Note: the PDK is modified. The flow below ran on IHP SG13G2 with a modified .lib file, in which the cells' delays, pin capacitances and power were randomly rescaled. The results are therefore not those of the original IHP SG13G2. The other PDK files (.lef, .gds, wire RC) are unchanged.

==> src/rtl/wb_arb_pkg.sv <==
// Shared encodings, writeback record type and sizing helper for the writeback-port arbiter.
package wb_arb_pkg;

    typedef enum logic [1:0] {
        WB_SRC_PIPE = 2'd0,
        WB_SRC_MD   = 2'd1,
        WB_SRC_FPU  = 2'd2,
        WB_SRC_NONE = 2'd3
    } wb_src_e;

    typedef struct packed {
        logic [4:0]  rd;
        logic [31:0] data;
        logic        fp;
        wb_src_e     src;
    } wb_rec_t;

    function automatic int starve_cnt_w(input int starve_max);
        return $clog2(starve_max + 1);
    endfunction

endpackage

==> src/rtl/wb_rr2.sv <==
// Two-way round-robin picker; the pointer moves past whichever side was granted on advance.
module wb_rr2 (
    input  logic       clk,
    input  logic       rst_n,
    input  logic [1:0] req_i,
    input  logic       advance_i,
    output logic [1:0] gnt_o
);

    logic rr_q;
    logic rr_d;

    // NOTE: every always_comb output gets a default first so no path leaves it unassigned (no latch).
    always_comb begin
        gnt_o = 2'b00;
        if (!rr_q) begin
            gnt_o[0] = req_i[0];
            gnt_o[1] = req_i[1] & ~req_i[0];
        end else begin
            gnt_o[1] = req_i[1];
            gnt_o[0] = req_i[0] & ~req_i[1];
        end
    end

    always_comb begin
        rr_d = rr_q;
        if (advance_i && (gnt_o != 2'b00)) begin
            rr_d = gnt_o[0];
        end
    end

    // NOTE: state flops use non-blocking assignment so every flop samples pre-edge values.
    always_ff @(posedge clk) begin
        if (!rst_n) begin
            rr_q <= 1'b0;
        end else begin
            rr_q <= rr_d;
        end
    end

endmodule

==> src/rtl/wb_port_arbiter.sv <==
// Writeback-slot arbiter: main pipe first, MUL_DIV/FPU served round-robin with a starvation bound.
// Build option WB_ARB_FPU_EN: when undefined the FPU port is ignored and MD is the sole LL unit.
module wb_port_arbiter
    import wb_arb_pkg::*;
#(
    parameter int STARVE_MAX = 4
) (
    input  logic        clk,
    input  logic        rst_n,
    input  logic        flush_i,
    input  logic        pipe_valid_i,
    output logic        pipe_ready_o,
    input  logic [4:0]  pipe_rd_i,
    input  logic        pipe_fp_i,
    input  logic [31:0] pipe_data_i,
    input  logic        md_valid_i,
    output logic        md_ready_o,
    input  logic [4:0]  md_rd_i,
    input  logic [31:0] md_data_i,
    input  logic        fpu_valid_i,
    output logic        fpu_ready_o,
    input  logic [4:0]  fpu_rd_i,
    input  logic        fpu_fp_i,
    input  logic [31:0] fpu_data_i,
    output logic        wb_valid_o,
    output logic [4:0]  wb_rd_o,
    output logic [31:0] wb_data_o,
    output logic        wb_reg_wr_en_o,
    output logic        wb_freg_wr_en_o,
    output logic [1:0]  wb_src_o
);

    localparam int               CNT_W   = starve_cnt_w(STARVE_MAX);
    localparam logic [CNT_W-1:0] CNT_MAX = CNT_W'(STARVE_MAX);

    logic [CNT_W-1:0] starve_cnt_q, starve_cnt_d;
    logic             wb_valid_q, wb_valid_d;
    wb_rec_t          wb_rec_q, wb_rec_d;

    logic       fpu_req;
    logic       ll_any;
    logic       starved;
    logic       pipe_gnt;
    logic       ll_gnt;
    logic       md_gnt;
    logic       fpu_gnt;
    logic [1:0] ll_pick;

`ifdef WB_ARB_FPU_EN
    assign fpu_req = fpu_valid_i;

    wb_rr2 u_rr (
        .clk       (clk),
        .rst_n     (rst_n),
        .req_i     ({fpu_req, md_valid_i}),
        .advance_i (ll_gnt),
        .gnt_o     (ll_pick)
    );
`else
    logic unused_fpu;
    assign unused_fpu = ^{fpu_valid_i, fpu_rd_i, fpu_fp_i, fpu_data_i};
    assign fpu_req    = 1'b0;
    assign ll_pick    = {1'b0, md_valid_i};
`endif

    // A starved LL result pre-empts the pipe; otherwise LL only fills slots the pipe leaves empty.
    always_comb begin
        ll_any   = md_valid_i | fpu_req;
        starved  = ll_any && (starve_cnt_q == CNT_MAX);
        pipe_gnt = rst_n && !starved && pipe_valid_i && !flush_i;
        ll_gnt   = rst_n && ll_any && !pipe_gnt;
        md_gnt   = ll_gnt & ll_pick[0];
        fpu_gnt  = ll_gnt & ll_pick[1];
    end

    assign pipe_ready_o = pipe_gnt;
    assign md_ready_o   = md_gnt;
    assign fpu_ready_o  = fpu_gnt;

    always_comb begin
        starve_cnt_d = starve_cnt_q;
        if (ll_gnt) begin
            starve_cnt_d = '0;
        end else if (pipe_gnt && ll_any && (starve_cnt_q != CNT_MAX)) begin
            starve_cnt_d = starve_cnt_q + CNT_W'(1);
        end

        wb_valid_d   = pipe_gnt | ll_gnt;
        wb_rec_d     = wb_rec_q;
        wb_rec_d.src = WB_SRC_NONE;
        if (pipe_gnt) begin
            wb_rec_d = '{rd: pipe_rd_i, data: pipe_data_i, fp: pipe_fp_i, src: WB_SRC_PIPE};
        end else if (md_gnt) begin
            wb_rec_d = '{rd: md_rd_i, data: md_data_i, fp: 1'b0, src: WB_SRC_MD};
        end
`ifdef WB_ARB_FPU_EN
        else if (fpu_gnt) begin
            wb_rec_d = '{rd: fpu_rd_i, data: fpu_data_i, fp: fpu_fp_i, src: WB_SRC_FPU};
        end
`endif
    end

    // NOTE: the record datapath is reset too, so a killed in-flight writeback leaves no stale rd/data.
    always_ff @(posedge clk) begin
        if (!rst_n) begin
            starve_cnt_q <= '0;
            wb_valid_q   <= 1'b0;
            wb_rec_q     <= '{rd: '0, data: '0, fp: 1'b0, src: WB_SRC_NONE};
        end else begin
            starve_cnt_q <= starve_cnt_d;
            wb_valid_q   <= wb_valid_d;
            wb_rec_q     <= wb_rec_d;
        end
    end

    assign wb_valid_o      = wb_valid_q;
    assign wb_rd_o         = wb_rec_q.rd;
    assign wb_data_o       = wb_rec_q.data;
    assign wb_src_o        = wb_rec_q.src;
    assign wb_reg_wr_en_o  = wb_valid_q & ~wb_rec_q.fp & (wb_rec_q.rd != 5'd0);
    assign wb_freg_wr_en_o = wb_valid_q & wb_rec_q.fp;

endmodule

==> config.mk <==
export PLATFORM = ihp-sg13g2
export DESIGN_NAME = wb_port_arbiter
export DESIGN_NICKNAME = d
export VERILOG_FILES = /design/src/rtl/wb_arb_pkg.sv /design/src/rtl/wb_rr2.sv /design/src/rtl/wb_port_arbiter.sv
export SDC_FILE = /design/constraint.sdc
export NUM_CORES = 1
export LEC_CHECK = 0
export ABC_CLOCK_PERIOD_IN_PS = 970
export BUFFER_PORTS_ARGS = -buffer_cell sg13g2_buf_2
export CORE_MARGIN = 17
export CORE_UTILIZATION = 47
export DETAILED_ROUTE_END_ITERATION = 8
export LIB_FILES = /design/modified/sg13g2_stdcell_typ_1p20V_25C.lib
export PLACE_DENSITY = 0.83
export SYNTH_ARGS = -nofsm -noshare
export SYNTH_HDL_FRONTEND = slang
export SYNTH_SLANG_ARGS = --single-unit
==> constraint.sdc <==
create_clock -name clk -period 0.97 [get_ports clk]
set_input_delay 0.194 -clock clk [delete_from_list [all_inputs] [get_ports clk]]
set_output_delay 0.194 -clock clk [all_outputs]
set_load 0.03 [all_outputs]
==> ihp-sg13g2_excerpts/config.mk <==
# Some lines of ihp-sg13g2/config.mk
# The design's config.mk overrides what is set with ?=.
export DONT_USE_CELLS += \
sg13g2_lgcp_1 \
sg13g2_sighold \
sg13g2_slgcp_1 \
sg13g2_dfrbp_2
export CORE_MARGIN ?= 17.5
export PLACE_DENSITY ?= 0.65
export MIN_ROUTING_LAYER    ?= Metal2
export MAX_ROUTING_LAYER    ?= Metal5
==> ihp-sg13g2_excerpts/tech.lef <==
# Some lines of ihp-sg13g2/lef/sg13g2_tech.lef
LAYER Metal2
  TYPE ROUTING ;
  DIRECTION VERTICAL ;
  PITCH 0.48 ;
  WIDTH 0.20 ;
END Metal2
LAYER Metal3
  TYPE ROUTING ;
  DIRECTION HORIZONTAL ;
  PITCH 0.42 ;
  WIDTH 0.20 ;
END Metal3
LAYER Metal4
  TYPE ROUTING ;
  DIRECTION VERTICAL ;
  PITCH 0.48 ;
  WIDTH 0.20 ;
END Metal4
LAYER Metal5
  TYPE ROUTING ;
  DIRECTION HORIZONTAL ;
  PITCH 0.42 ;
  WIDTH 0.20 ;
END Metal5
# Some lines of ihp-sg13g2/lef/sg13g2_stdcell.lef
SITE CoreSite
  CLASS CORE ;
  SIZE 0.48 BY 3.78 ;
END CoreSite
==> ihp-sg13g2_excerpts/setRC.tcl <==
# Some lines of ihp-sg13g2/setRC.tcl
# Resistance in kohm and capacitance in pF, per um of wire. Final timing uses extracted values instead.
set_layer_rc -layer Metal2 -resistance 2.53519E-03 -capacitance 1.69121E-04
set_layer_rc -layer Metal3 -resistance 1.54329E-03 -capacitance 1.82832E-04
set_layer_rc -layer Metal4 -resistance 6.31424E-04 -capacitance 1.66454E-04
set_layer_rc -layer Metal5 -resistance 6.84051E-04 -capacitance 8.57431E-05
set_wire_rc -signal -resistance 2.07259E-03 -capacitance 1.73072E-04
set_wire_rc -clock -resistance 2.48603E-03 -capacitance 1.44812E-04
==> ihp-sg13g2_excerpts/modified/cells.lib <==
/* modified .lib: these are not the original PDK's values */
/* An excerpt, not the whole library; the values are the modified ones that the flow read. It holds,
   for a selection of cell families, the type with the most total area after synthesis of run 1.
   Some cells of the worst setup path after layout of run 1 are included. Some of that path's arcs
   have their delay table, with only the index points near the path's slews and loads. Where several
   tables fit an arc's edges, the slowest sets its delay; tables that set no delay on this path are
   left out. The other tables are samples, cut to their first index points. Everything else is left
   out. */
/* /design/modified/sg13g2_stdcell_typ_1p20V_25C.lib (modified) */
library (sg13g2_stdcell_typ_1p20V_25C) {
  delay_model : table_lookup;
  capacitive_load_unit (1,pf);
  leakage_power_unit : "1pW";
  time_unit : "1ns";
  voltage_unit : "1V";
  input_threshold_pct_fall : 50;
  input_threshold_pct_rise : 50;
  nom_voltage : 1.2;
  output_threshold_pct_fall : 50;
  output_threshold_pct_rise : 50;
  slew_lower_threshold_pct_fall : 20;
  slew_lower_threshold_pct_rise : 20;
  slew_upper_threshold_pct_fall : 80;
  slew_upper_threshold_pct_rise : 80;
  power_lut_template (POWER_7x7ds1) {
    variable_1 : input_transition_time;
    variable_2 : total_output_net_capacitance;
  }
  lu_table_template (TIMING_DELAY_7x7ds1) {
    variable_1 : input_net_transition;
    variable_2 : total_output_net_capacitance;
  }
  power_lut_template (passive_POWER_7x1ds1) {
    variable_1 : input_transition_time;
  }
  cell (sg13g2_a21o_1) {
    area : 12.7008;
    cell_leakage_power : 151.964;
    pin (X) {
      direction : "output";
      function : "((A1*A2)+B1)";
      max_capacitance : 0.3;
    }
    pin (A1) {
      direction : "input";
      capacitance : 0.00304369;
    }
    pin (A2) {
      direction : "input";
      capacitance : 0.00314422;
    }
    pin (B1) {
      direction : "input";
      capacitance : 0.00294743;
    }
  }
  cell (sg13g2_a21o_2) {
    area : 14.5152;
    pin (X) {
      direction : "output";
      function : "((A1*A2)+B1)";
      max_capacitance : 0.6;
      timing () {
        related_pin : "A2";
        timing_sense : positive_unate;
        timing_type : combinational;
        when : "!B1";
        cell_rise (TIMING_DELAY_7x7ds1) {
          index_1 ("0.0186, 0.0966");
          index_2 ("0.001, 0.0468, 0.078");
          values ( \
            "0.0612508, 0.113843, 0.143853", \
            "0.0844261, 0.137425, 0.167439" \
          );
        }
      }
    }
    pin (A1) {
      direction : "input";
      capacitance : 0.00324658;
    }
    pin (A2) {
      direction : "input";
      capacitance : 0.00323947;
    }
    pin (B1) {
      direction : "input";
      capacitance : 0.00307835;
    }
  }
  cell (sg13g2_and2_1) {
    area : 9.072;
    cell_leakage_power : 104.584;
    pin (X) {
      direction : "output";
      function : "(A*B)";
      max_capacitance : 0.3;
      internal_power () {
        related_pin : "B";
        rise_power (POWER_7x7ds1) {
          index_1 ("0.0186, 0.0966, 0.174");
          index_2 ("0.001, 0.0234");
          values ( \
            "0.00937661, 0.00985955", \
            "0.00908078, 0.0095131", \
            "0.00902689, 0.00938727" \
          );
        }
      }
    }
    pin (A) {
      direction : "input";
      capacitance : 0.0032799;
    }
    pin (B) {
      direction : "input";
      capacitance : 0.00327159;
    }
  }
  cell (sg13g2_and3_1) {
    area : 12.7008;
    pin (X) {
      direction : "output";
      function : "(A*B*C)";
      max_capacitance : 0.3;
      timing () {
        related_pin : "C";
        timing_sense : positive_unate;
        timing_type : combinational;
        cell_rise (TIMING_DELAY_7x7ds1) {
          index_1 ("0.0186, 0.0966");
          index_2 ("0.001, 0.0234, 0.039");
          values ( \
            "0.0885508, 0.153359, 0.19129", \
            "0.11352, 0.178889, 0.216736" \
          );
        }
      }
    }
    pin (A) {
      direction : "input";
      capacitance : 0.00327108;
    }
    pin (B) {
      direction : "input";
      capacitance : 0.00324359;
    }
    pin (C) {
      direction : "input";
      capacitance : 0.003254;
    }
  }
  cell (sg13g2_buf_1) {
    area : 7.2576;
    cell_leakage_power : 75.0156;
    pin (X) {
      direction : "output";
      function : "A";
      max_capacitance : 0.3;
    }
    pin (A) {
      direction : "input";
      capacitance : 0.00237656;
    }
  }
  cell (sg13g2_buf_8) {
    area : 23.5872;
    pin (X) {
      direction : "output";
      function : "A";
      max_capacitance : 2.4;
      timing () {
        related_pin : "A";
        timing_sense : positive_unate;
        timing_type : combinational;
        cell_rise (TIMING_DELAY_7x7ds1) {
          index_1 ("0.0186, 0.0966");
          index_2 ("0.001, 0.1872");
          values ( \
            "0.0424615, 0.0978204", \
            "0.0711957, 0.127448" \
          );
        }
      }
    }
    pin (A) {
      direction : "input";
      capacitance : 0.00899407;
    }
  }
  cell (sg13g2_dfrbpq_1) {
    area : 48.9888;
    cell_leakage_power : 393.097;
    pin (Q) {
      direction : "output";
      function : "IQ";
      max_capacitance : 0.3;
      timing () {
        related_pin : "CLK";
        timing_sense : non_unate;
        timing_type : rising_edge;
        cell_rise (TIMING_DELAY_7x7ds1) {
          index_1 ("0.0186, 0.0966");
          index_2 ("0.001, 0.0234");
          values ( \
            "0.189138, 0.268083", \
            "0.234598, 0.314239" \
          );
        }
      }
    }
    pin (CLK) {
      direction : "input";
      capacitance : 0.00365598;
      internal_power () {
        rise_power (passive_POWER_7x1ds1) {
          index_1 ("0.0186, 0.0966");
          values ( \
            "0.0115991, 0.0111935" \
          );
        }
      }
    }
    pin (D) {
      direction : "input";
      capacitance : 0.0018739;
    }
    pin (RESET_B) {
      direction : "input";
      capacitance : 0.00671439;
    }
    ff (IQ,IQN) {
      clear : "RESET_B'";
      clocked_on : "CLK";
      next_state : "D";
    }
  }
  cell (sg13g2_inv_1) {
    area : 5.4432;
    cell_leakage_power : 49.1425;
    pin (Y) {
      direction : "output";
      function : "!(A)";
      max_capacitance : 0.3;
      timing () {
        related_pin : "A";
        timing_sense : negative_unate;
        timing_type : combinational;
        cell_rise (TIMING_DELAY_7x7ds1) {
          index_1 ("0.0186, 0.0966");
          index_2 ("0.001, 0.0234, 0.039");
          values ( \
            "0.0133671, 0.055183, 0.0832891", \
            "0.0258917, 0.0827964, 0.112022" \
          );
        }
      }
    }
    pin (A) {
      direction : "input";
      capacitance : 0.00318287;
    }
  }
  cell (sg13g2_mux2_1) {
    area : 18.144;
    cell_leakage_power : 155.194;
    pin (X) {
      direction : "output";
      function : "(!S*A0)+(S*A1)";
      max_capacitance : 0.3;
      timing () {
        related_pin : "A0";
        timing_sense : positive_unate;
        timing_type : combinational;
        cell_rise (TIMING_DELAY_7x7ds1) {
          index_1 ("0.0186, 0.0966");
          index_2 ("0.001, 0.0234");
          values ( \
            "0.0660981, 0.125182", \
            "0.0958103, 0.155173" \
          );
        }
      }
      internal_power () {
        related_pin : "S";
        rise_power (POWER_7x7ds1) {
          index_1 ("0.0186, 0.0966");
          index_2 ("0.001, 0.0234");
          values ( \
            "0.0133429, 0.0139023", \
            "0.0132086, 0.0137397" \
          );
        }
      }
    }
    pin (A0) {
      direction : "input";
      capacitance : 0.00394838;
    }
    pin (A1) {
      direction : "input";
      capacitance : 0.00409615;
    }
    pin (S) {
      direction : "input";
      capacitance : 0.00717144;
    }
  }
  cell (sg13g2_nand2b_1) {
    area : 9.072;
    cell_leakage_power : 100.322;
    pin (Y) {
      direction : "output";
      function : "!(!A_N*B)";
      max_capacitance : 0.3;
      timing () {
        related_pin : "A_N";
        timing_sense : positive_unate;
        timing_type : combinational;
        cell_rise (TIMING_DELAY_7x7ds1) {
          index_1 ("0.0186, 0.0966, 0.174");
          index_2 ("0.001, 0.0234, 0.039");
          values ( \
            "0.0500063, 0.11286, 0.154641", \
            "0.0820235, 0.145426, 0.187385", \
            "0.102216, 0.166198, 0.208092" \
          );
        }
      }
    }
    pin (A_N) {
      direction : "input";
      capacitance : 0.00224218;
    }
    pin (B) {
      direction : "input";
      capacitance : 0.00302537;
    }
  }
  cell (sg13g2_nor2b_1) {
    area : 9.072;
    cell_leakage_power : 118.535;
    pin (Y) {
      direction : "output";
      function : "!(A+!B_N)";
      max_capacitance : 0.3;
    }
    pin (A) {
      direction : "input";
      capacitance : 0.00342047;
    }
    pin (B_N) {
      direction : "input";
      capacitance : 0.00265114;
    }
  }
  cell (sg13g2_nor2b_2) {
    area : 12.7008;
    pin (Y) {
      direction : "output";
      function : "!(A+!B_N)";
      max_capacitance : 0.6;
      timing () {
        related_pin : "B_N";
        timing_sense : positive_unate;
        timing_type : combinational;
        cell_rise (TIMING_DELAY_7x7ds1) {
          index_1 ("0.0186, 0.0966");
          index_2 ("0.001, 0.0468, 0.078");
          values ( \
            "0.0848419, 0.231101, 0.328082", \
            "0.125911, 0.272297, 0.369587" \
          );
        }
      }
    }
    pin (A) {
      direction : "input";
      capacitance : 0.00663583;
    }
    pin (B_N) {
      direction : "input";
      capacitance : 0.00313615;
    }
  }
  cell (sg13g2_o21ai_1) {
    area : 9.072;
    cell_leakage_power : 97.5128;
    pin (Y) {
      direction : "output";
      function : "!((A1+A2)*B1)";
      max_capacitance : 0.3;
      timing () {
        related_pin : "A1";
        timing_sense : negative_unate;
        timing_type : combinational;
        cell_rise (TIMING_DELAY_7x7ds1) {
          index_1 ("0.0186, 0.0966, 0.174");
          index_2 ("0.001, 0.0234");
          values ( \
            "0.0715204, 0.239281", \
            "0.102023, 0.273954", \
            "0.121856, 0.303629" \
          );
        }
      }
    }
    pin (A1) {
      direction : "input";
      capacitance : 0.0047876;
    }
    pin (A2) {
      direction : "input";
      capacitance : 0.00474365;
    }
    pin (B1) {
      direction : "input";
      capacitance : 0.00455767;
    }
  }
  cell (sg13g2_tiehi) {
    area : 7.2576;
    cell_leakage_power : 54.5821;
    pin (L_HI) {
      direction : "output";
      function : "1";
    }
  }
  cell (sg13g2_xor2_1) {
    area : 14.5152;
    cell_leakage_power : 216.236;
    pin (X) {
      direction : "output";
      function : "(A^B)";
      max_capacitance : 0.3;
      timing () {
        related_pin : "A";
        timing_sense : non_unate;
        timing_type : combinational;
        cell_rise (TIMING_DELAY_7x7ds1) {
          index_1 ("0.0186, 0.0966, 0.174");
          index_2 ("0.001, 0.0234");
          values ( \
            "0.0540281, 0.175414", \
            "0.0803524, 0.205866", \
            "0.096462, 0.2315" \
          );
        }
      }
    }
    pin (A) {
      direction : "input";
      capacitance : 0.00787102;
    }
    pin (B) {
      direction : "input";
      capacitance : 0.00703579;
    }
  }
}
Results with the modified .lib:
# Yosys cells after proc, flatten, opt, wreduce, memory -nomap -nowiden
# Index checks and enable logic that the tools add are counted.
# totals
regBits,44
latch_bits,0
mem_bits_rw,0
romBits,0
in_bits,119
output_inout_bits,45
word_cells,32
n_memories,0
# classes
add_sub_neg,1
n_mul,0
n_div,0
n_lt_le_gt_ge,0
n_eq_ne,2
shifts,0
mux,2
bitwise_logic,7
reduce_logical,14
# ops
operator,count
40-bit two-way mux,2
1-bit logical AND,8
5-bit nonzero test,1
1-bit AND,4
3-bit by 1-bit adder with 3-bit output (second input constant),1
3-bit == test (second input constant),1
1-bit logical NOT,3
3-bit != test (second input constant),1
1-bit inverter,2
2-bit nonzero test,1
2-bit OR reduction,1
1-bit bitwise OR,1

# Logic depth before layout (Yosys ltp)
# Gate-level depths: netlist of run 1.
# depth
word_depth,11
depth_mapped,6
depth_no_buf,3

# Worst setup path after synthesis of run 1
# Ideal clock, no wire load.
# synth_path
kind,input to output
startpoint,input md_valid_i
endpoint,output md_ready_o
arrival_ns,0.766
required_ns,0.776
path_slack_ns,0.010
stages,6
n_path_buf,3
path_cell_list,buf_4 nor2b_1 a21o_1 buf_8 buf_16 and3_1
# synth_between
elab_chain_len,8
word_cells_on_any_way,9
classes_between,bitwise (1); reduce/logical (8)
# synth_lines
item,line,text
start: declaration,wb_port_arbiter.sv:16,"input logic md_valid_i,"
1-bit logical AND,wb_port_arbiter.sv:69,starved = ll_any && (starve_cnt_q == CNT_MAX);
1-bit logical NOT,wb_port_arbiter.sv:70,pipe_gnt = rst_n && !starved && pipe_valid_i && !flush_i;
1-bit logical AND (3 in a row),wb_port_arbiter.sv:70,
1-bit logical NOT,wb_port_arbiter.sv:71,ll_gnt = rst_n && ll_any && !pipe_gnt;
1-bit logical AND,wb_port_arbiter.sv:71,
1-bit AND *,wb_port_arbiter.sv:72,md_gnt = ll_gnt & ll_pick[0];
end: declaration,wb_port_arbiter.sv:17,"output logic md_ready_o,"
# Mark *: on every way between the ends. The rest lies on a longest branch, timed or not.

# Final worst setup path of run 1
# layout_path
startpoint,register starve_cnt_q[2]
endpoint,output md_ready_o
# layout_between
elab_chain_len,9
# layout_lines
item,line,text
start: declaration,wb_port_arbiter.sv:36,"logic [CNT_W-1:0] starve_cnt_q, starve_cnt_d;"
start signal: assignment,wb_port_arbiter.sv:110,starve_cnt_q <= starve_cnt_d;
3-bit == test,wb_port_arbiter.sv:69,
1-bit logical AND,wb_port_arbiter.sv:69,
1-bit logical NOT,wb_port_arbiter.sv:70,
1-bit logical AND (3 in a row),wb_port_arbiter.sv:70,
1-bit logical NOT,wb_port_arbiter.sv:71,
1-bit logical AND,wb_port_arbiter.sv:71,
1-bit AND,wb_port_arbiter.sv:72,
# Every way passes these cells.

# Use of the excerpt's cells after synthesis of run 1
# synth_cells_by_type
lib_cell,count,area_um2
dfrbpq_1,44,2155.5
mux2_1,74,1342.7
and2_1,40,362.9
buf_1,42,304.8
buf_8,2,47.2
nor2b_1,5,45.4
o21ai_1,5,45.4
inv_1,5,27.2
a21o_1,2,25.4
nand2b_1,2,18.1
xor2_1,1,14.5
and3_1,1,12.7
tiehi,1,7.3
types not in the excerpt (14),21,359.3
total,245,4768.2

# Cell delays on the worst setup path of the routed design of run 1
# With extracted wires. A load is pins plus wire; the timer also models wire resistance, so a delay can differ from the table's value at that load.
# layout_launch
kind,register to output
launch_clk_at_ns,0.1718
# layout_arcs
lib_cell,pins,edge_in_out,wire_delay_in_ns,input_transition_ns,load_pF,arc_delay_ns
dfrbpq_1,CLK to Q,rise to rise,0.0000,0.0406,0.0068,0.2225
nor2b_2,B_N to Y,rise to rise,0.0000,0.0461,0.0053,0.1130
a21o_2,A2 to X,rise to rise,0.0001,0.0483,0.0141,0.0851
buf_8,A to X,rise to rise,0.0001,0.0309,0.0205,0.0528
and3_1,C to X,rise to rise,0.0003,0.0181,0.0096,0.1133
buf_8,A to X,rise to rise,0.0001,0.0488,0.0338,0.0633
# layout_capture
arrival_ns,0.8228
required_ns,0.7760
path_slack_ns,-0.0468

Results with the modified .lib:
==> metrics.txt, run 1 <==
outcome finished, violations left; Mapped Cells 245; drt wl/cell 24.7 um; final antenna diode count 0; number of max-fanout violations in the final report 0; cell count after placement 384; DIE HEIGHT 135 um; count of unique library cells instantiated by Yosys 27; die width 135 um; clock insertion delay at the later pin of the skew report 0.17 ns; area of the mapped netlist 4770 sq um; post-detailed-placement cell area 5910 sq um; list of cells traversed by the critical path nor2b_2, a21o_2, buf_8, and3_1, buf_8; summed negative setup slack over all endpoints -0.0763 ns; level count of the clock H-tree 3; switching share of total power 17.7%; post-route ant nets 0; min Tclk post-route 1.02 ns; cell internal pwr 0.00432 W; critical path startpoint category flip-flop; Area growth, synth to finish 32.2%; busiest layer in global routing Metal2; critical path start-end classification flip-flop to output pin; number of nets in the finished design 523; achievable clock frequency 0.983 GHz; maximum fanout count along the critical path 3; relative slew slack 94.4%; number of pins exceeding their max-slew limit in the final report 0; first-pass iteration count of the detailed router 4; RePlAce Congestion 0.515; clock tree root buffer cell sg13g2_buf_4; total routing resource utilization after global routing 7.45%; DRC 0; vias in the first global route 2,163; I/O pins 164; depth of the worst register-to-register path 6; synth top area cells sg13g2_dfrbpq_1, sg13g2_mux2_1, sg13g2_and2_1; slack of the critical path -0.0468 ns; initial antenna violation count 0; Metal3 usage in global routing 10.1%; post-synthesis sequential element count 44; via total after detailed routing 1,956; Initial Utilization 48.4%; Metal2 usage 20.5%; Syn Area/Cell 19.5 sq um; Layout Utilization 63.9%; standby leakage power 229 nW; unrepaired setup endpoints after global routing yes; fill cell instance count of the final layout 519; number of placement rows 26; most frequent standard cell in the layout excluding fill and tap cells sg13g2_buf_2; worst voltage drop across the vdd grid 8.47 mV; Worst Hold Launch pipe_fp_i; # hold bufs at CTS 0; Final Total Pwr 0.00524 W; Initial DRC Count 121; failing checks negative setup slack; final cycle utilization of the critical path 105%; setup slack, reg-to-reg 0.02 ns; min-delay worst type primary input to flip-flop; power per cell area 832 nW/um^2; largest delay contributor family on the critical path flip-flops; Floorplan Core Area 9860 sq um; total number of tap cells 0; Port Buf Inserts 123; worst r2r src starve_cnt_q[2]; proportion of power drawn by the clock network 26.9%; Worst Path Arrival 0.82 ns; worst hold endpoint wb_rec_q[2]; critical path data required time 0.78 ns; total number of clock tree sinks 44; highest-count cells in the layout ignoring fill and taps sg13g2_buf_2, sg13g2_mux2_1, sg13g2_tiehi; Final Routed Wirelength 10.0 mm; Reg2Reg Capture Point wb_data_o[1]; worst hold path stage count 3; final hold vios 0; final standard cell count with taps included and fillers excluded 406; max-cap violation count 0; clock buffers created by TritonCTS 9; switching pwr 0.000927 W; Combinational Power Share 20.0%; skew final 0.00436 ns; longest individual stage delay on the worst path 0.22 ns; number of failing setup endpoints in the final timing report 2; area of all placed cells without fillers 6310 sq um; area of the die 18,200 sq um; endpoint kind of the worst setup timing path output pin; CTS tree done; Worst-path clk slew 0.04 ns; share of synthesized area occupied by flip-flops and latches 45.2%; sequential fraction of design power 53.1%; via count normalized by instance count 4.82; final HPWL from detailed placement 8.15 mm; buffering stage count on the worst path with inverters included 2; cell seen most often among critical-path stages sg13g2_buf_8; largest net degree at the start of global routing 9; largest area contributor in the synthesized netlist sg13g2_dfrbpq_1; overflow left after global routing 0; number of buffers on the longest clock path 2; wire length of the first global-routing pass 14.6 mm; Metal4 Resource Use GR 0.519%; area fraction of the dominant cell type after synthesis 45.2%; share of layout cells above drive strength 1 38.7%; slowest stage cell on the critical path sg13g2_dfrbpq_1; Synthesis Warnings 1; actual transition at the worst max-transition pin 0.142 ns
[kinds of logic after synthesis]
kind of cell | Yosys count | synth area share [%]
muxes | 74 | 28.2
and+or+nand+nor | 55 | 10.6
buffers and inverters | 60 | 13.4
AOI/OAI and AO/OA | 9 | 1.98
DFF | 44 | 45.2
other | 2 | 0.304
xor gates and xnor gates | 1 | 0.304
[metal layers]
layer   share of wire, %  wire length, um  vias up
Metal1                 -                -     1092
Metal2                61             6090      834
Metal3                37             3700       30
Metal4               2.3              228        0
Metal5                 0                0        -
[worst max-delay path by stage]
stage / depth (start not counted) / from / slack [ns] / endpoint
3_3_place_gp: 6 / md_valid_i / 0.03 / wb_data_o[1]
4_1_cts: 5 / starve_cnt_q[2] / -0.05 / md_ready_o
3_5_place_dp: 6 / md_valid_i / 0.02 / wb_data_o[17]
5_1_grt: 5 / starve_cnt_q[2] / -0.10 / md_ready_o
2_1_floorplan: 6 / md_valid_i / 0.01 / md_ready_o
6_report: 5 / starve_cnt_q[2] / -0.05 / md_ready_o
[what timing repair did]
item	CTS	global route
endpoints found under the setup margin	3	24
pin swaps	1	3
setup buffers	2	8
resized for setup	8	10
[power groups by stage]
stage	Clock [W]	Sequential, W	Combinational [W]
final	0.00141	0.00278	0.00105
after global routing	0.00151	0.00279	0.00110
after CTS	0.00143	0.00278	0.00102
after detailed placement	0	0.00281	0.000998
after global placement	0	0.00280	0.000984
after floorplan	0	0.00279	0.000699
[sequential cells by signal, indices dropped and copies added (netlist names)]
| name | count |
|---|---|
| wb_valid_o | 1 |
| wb_rd_o | 5 |
| wb_rec_q | 1 |
| wb_data_o | 32 |
| wb_src_o | 2 |
| starve_cnt_q | 3 |
[worst min-delay path, delay by kind of cell]
kind            cells  cell delay, ns
compound gates      1            0.06
buf+inv             2            0.06
[metrics by stage]
stage / hold slack, ns / worst slack, ns
3_3_place_gp: 0.361 / 0.0288
4_1_cts: 0.178 / -0.0545
3_5_place_dp: 0.368 / 0.0183
6_report: 0.182 / -0.0468
2_1_floorplan: 0.313 / 0.0103
5_1_grt: 0.166 / -0.105
[cell usage after synthesis]
| library cell | n |
|---|---|
| sg13g2_o21ai_1 | 5 |
| sg13g2_a21o_1 | 2 |
| sg13g2_nand3b_1 | 1 |
| sg13g2_dlygate4sd2_1 | 2 |
| sg13g2_nand2b_1 | 2 |
| sg13g2_buf_16 | 4 |
| sg13g2_nand4_1 | 1 |
| sg13g2_buf_8 | 2 |
| sg13g2_nor2_1 | 1 |
| sg13g2_xor2_1 | 1 |
| sg13g2_and2_1 | 40 |
| sg13g2_nand2_1 | 1 |
| sg13g2_inv_1 | 5 |
| sg13g2_nor4_1 | 1 |
| sg13g2_a21oi_1 | 1 |
| sg13g2_buf_2 | 4 |
| sg13g2_tielo | 1 |
| sg13g2_nor3_1 | 1 |
| sg13g2_dfrbpq_1 | 44 |
| sg13g2_buf_1 | 42 |
| sg13g2_a221oi_1 | 1 |
| sg13g2_and3_1 | 1 |
| sg13g2_buf_4 | 1 |
| sg13g2_mux2_1 | 74 |
| sg13g2_tiehi | 1 |
| sg13g2_nand3_1 | 1 |
| sg13g2_nor2b_1 | 5 |
[layout make-up]
type                       instances  area [sq um]  share of cell area, %
sequential                        44          2160                   34.2
multi-input combinational        139          1970                   31.3
timing repair buffer             160          1620                   25.6
tie                               45           327                   5.18
clock buffer                      13           189                   2.99
inverter                           5          39.9                  0.633
(Power assumes the default switching activity.)
==> run 2: changes to the inputs <==
--- a/config.mk
+++ b/config.mk
@@ -15,3 +15,4 @@
 export SYNTH_ARGS = -nofsm -noshare
 export SYNTH_HDL_FRONTEND = slang
 export SYNTH_SLANG_ARGS = --single-unit
+export TNS_END_PERCENT = 20
Results with the modified .lib:
==> run 2 against run 1 <==
The flow still finishes with violations (negative setup slack); worst setup slack gained 0.00065 ns; utilization is 0.28 points higher; sequential power about the same; clock skew rose by 0.0021 ns; count of clock-buffer cells in the layout unchanged; first-iteration DRC count fell by 20%; clock power barely moved; largest cell class unchanged.
==> metrics.txt, run 2 (synthesis gave the netlist of run 1 again) <==
outcome finished, violations left; failing checks negative setup slack; actual transition at the worst max-transition pin 0.142 ns (+0.000577 ns); clock tree root buffer cell sg13g2_buf_4; standby leakage power 228 nW (-0.35%); most frequent standard cell in the layout excluding fill and tap cells sg13g2_buf_2; final HPWL from detailed placement 8.15 mm (unchanged); final standard cell count with taps included and fillers excluded 404 (-0.49%); skew final 0.00643 ns (+0.00207 ns); largest net degree at the start of global routing 9 (unchanged); overflow left after global routing 0 (unchanged); Area growth, synth to finish 32.8%; depth of the worst register-to-register path 6 (unchanged); total number of clock tree sinks 44 (unchanged); cell count after placement 384 (unchanged); number of placement rows 26 (unchanged); critical path data required time 0.78 ns (about the same); highest-count cells in the layout ignoring fill and taps sg13g2_buf_2, sg13g2_mux2_1, sg13g2_tiehi; final cycle utilization of the critical path 105% (about the same); Worst-path clk slew 0.04 ns (about the same); via count normalized by instance count 4.79 (-0.53%); slack of the critical path -0.0461 ns (+0.000653 ns); final antenna diode count 0 (unchanged); Floorplan Core Area 9860 sq um (unchanged); DRC 0 (unchanged); Layout Utilization 64.2% (+0.28 points); area of the multi-input gates 1970 sq um (unchanged); clock insertion delay at the later pin of the skew report 0.17 ns (about the same); summed negative setup slack over all endpoints -0.0753 ns (+0.00102 ns); total routing resource utilization after global routing 7.45% (unchanged); worst hold endpoint wb_rec_q[2]; switching pwr 0.000928 W (+0.15%); Reg2Reg Capture Point wb_data_o[1]; number of flip-flops under the largest register name 32 (unchanged); total number of tap cells 0 (unchanged); share of layout cells above drive strength 1 39.1% (+0.44 points); initial antenna violation count 0 (unchanged); Port Buf Inserts 123 (unchanged); final hold vios 0 (unchanged); die width 135 um (unchanged); drt wl/cell 24.7 um (+0.15%); RePlAce Congestion 0.515 (unchanged); I/O pins 164 (unchanged); max-cap violation count 0 (unchanged); power per cell area 829 nW/um^2 (-0.31%); switching share of total power 17.7% (about the same); Combinational Power Share 20.1% (about the same); number of buffers on the longest clock path 2 (unchanged); vias in the first global route 2,161 (-0.092%); first-pass iteration count of the detailed router 4 (unchanged); Worst Hold Launch pipe_fp_i; Initial Utilization 48.4% (unchanged); number of nets in the finished design 521 (-0.38%); min-delay worst type primary input to flip-flop; number of max-fanout violations in the final report 0 (unchanged); proportion of power drawn by the clock network 26.9% (about the same); achievable clock frequency 0.984 GHz (about the same); Worst Path Arrival 0.82 ns (about the same); Final Total Pwr 0.00525 W (+0.12%); worst r2r src starve_cnt_q[2]; fill cell instance count of the final layout 521 (+0.39%); wire length of the first global-routing pass 14.6 mm (unchanged); min Tclk post-route 1.02 ns (-0.000653 ns); worst hold path stage count 3 (unchanged); level count of the clock H-tree 3 (unchanged); number of failing setup endpoints in the final timing report 2 (unchanged); Initial DRC Count 97 (-20%); maximum fanout count along the critical path 3 (unchanged); Reg area 2160 sq um (about the same); relative slew slack 94.3% (about the same); CTS tree done; critical path start-end classification flip-flop to output pin; post-route ant nets 0 (unchanged); sequential fraction of design power 53.0% (about the same); number of pins exceeding their max-slew limit in the final report 0 (unchanged); worst voltage drop across the vdd grid 8.47 mV (about the same); unrepaired setup endpoints after global routing yes; Final Routed Wirelength 9.99 mm (-0.34%); via total after detailed routing 1,936 (-1.0%); cell internal pwr 0.00432 W (+0.11%); critical path startpoint category flip-flop; DIE HEIGHT 135 um (unchanged); endpoint kind of the worst setup timing path output pin; setup slack, reg-to-reg 0.02 ns (about the same); clock buffers created by TritonCTS 9 (unchanged); area of the die 18,200 sq um (unchanged)
[run 2: worst max path at each step]
stage | start | to | cells past startpoint
after floorplan | md_valid_i | md_ready_o | 6
after global placement | md_valid_i | wb_data_o[1] | 6
after global routing | starve_cnt_q[2] | md_ready_o | 5
after CTS | starve_cnt_q[2] | md_ready_o | 5
final | starve_cnt_q[2] | md_ready_o | 5
after detailed placement | md_valid_i | wb_data_o[17] | 6
[run 2: cell type report]
cell class / instances / share of cell area, %
sequential: 44 / 34.1
multi-input combinational: 139 / 31.2
timing repair buffer: 158 / 26.0
tie: 45 / 5.16
clock buffer: 13 / 2.98
inverter: 5 / 0.630
[run 2: through the flow]
step | cell area (sq um) | worst slack [ns] | hold slack (ns)
after floorplan | 5080 | 0.0103 | 0.313
after global placement | 5910 | 0.0288 | 0.361
after detailed placement | 5910 | 0.0183 | 0.368
after CTS | 6170 | -0.0545 | 0.178
after global routing | 6330 | -0.105 | 0.167
final | 6330 | -0.0461 | 0.184
[run 2: power by group through the flow]
stage / Clock [W] / Sequential, W / Combinational, W
CTS: 0.00143 / 0.00278 / 0.00102
floorplan: 0 / 0.00279 / 0.000699
global route: 0.00151 / 0.00279 / 0.00111
detailed placement: 0 / 0.00281 / 0.000998
finish: 0.00141 / 0.00278 / 0.00106
global placement: 0 / 0.00280 / 0.000984
[run 2: timing repair]
action / 4_1_cts / 5_1_grt
pin swaps: 1 / 1
resized for setup: 8 / 13
hold buffers: 0 / 0
setup endpoints to repair: 3 / 24
setup buffers: 2 / 5
[run 2: worst max-delay path, cell delays in order, from the launching register on]
cell             delay [ns]
sg13g2_dfrbpq_1        0.22
sg13g2_nor2b_2         0.11
sg13g2_a21o_2          0.09
sg13g2_buf_8           0.05
sg13g2_and3_1          0.11
sg13g2_buf_8           0.06
[run 2: layer usage]
layer	wire length (um)	share of wire, %	GRT usage [%]
Metal3	3670	37	10.1
Metal5	2	0.020	0
Metal4	210	2.1	0.519
Metal2	6100	61	20.5
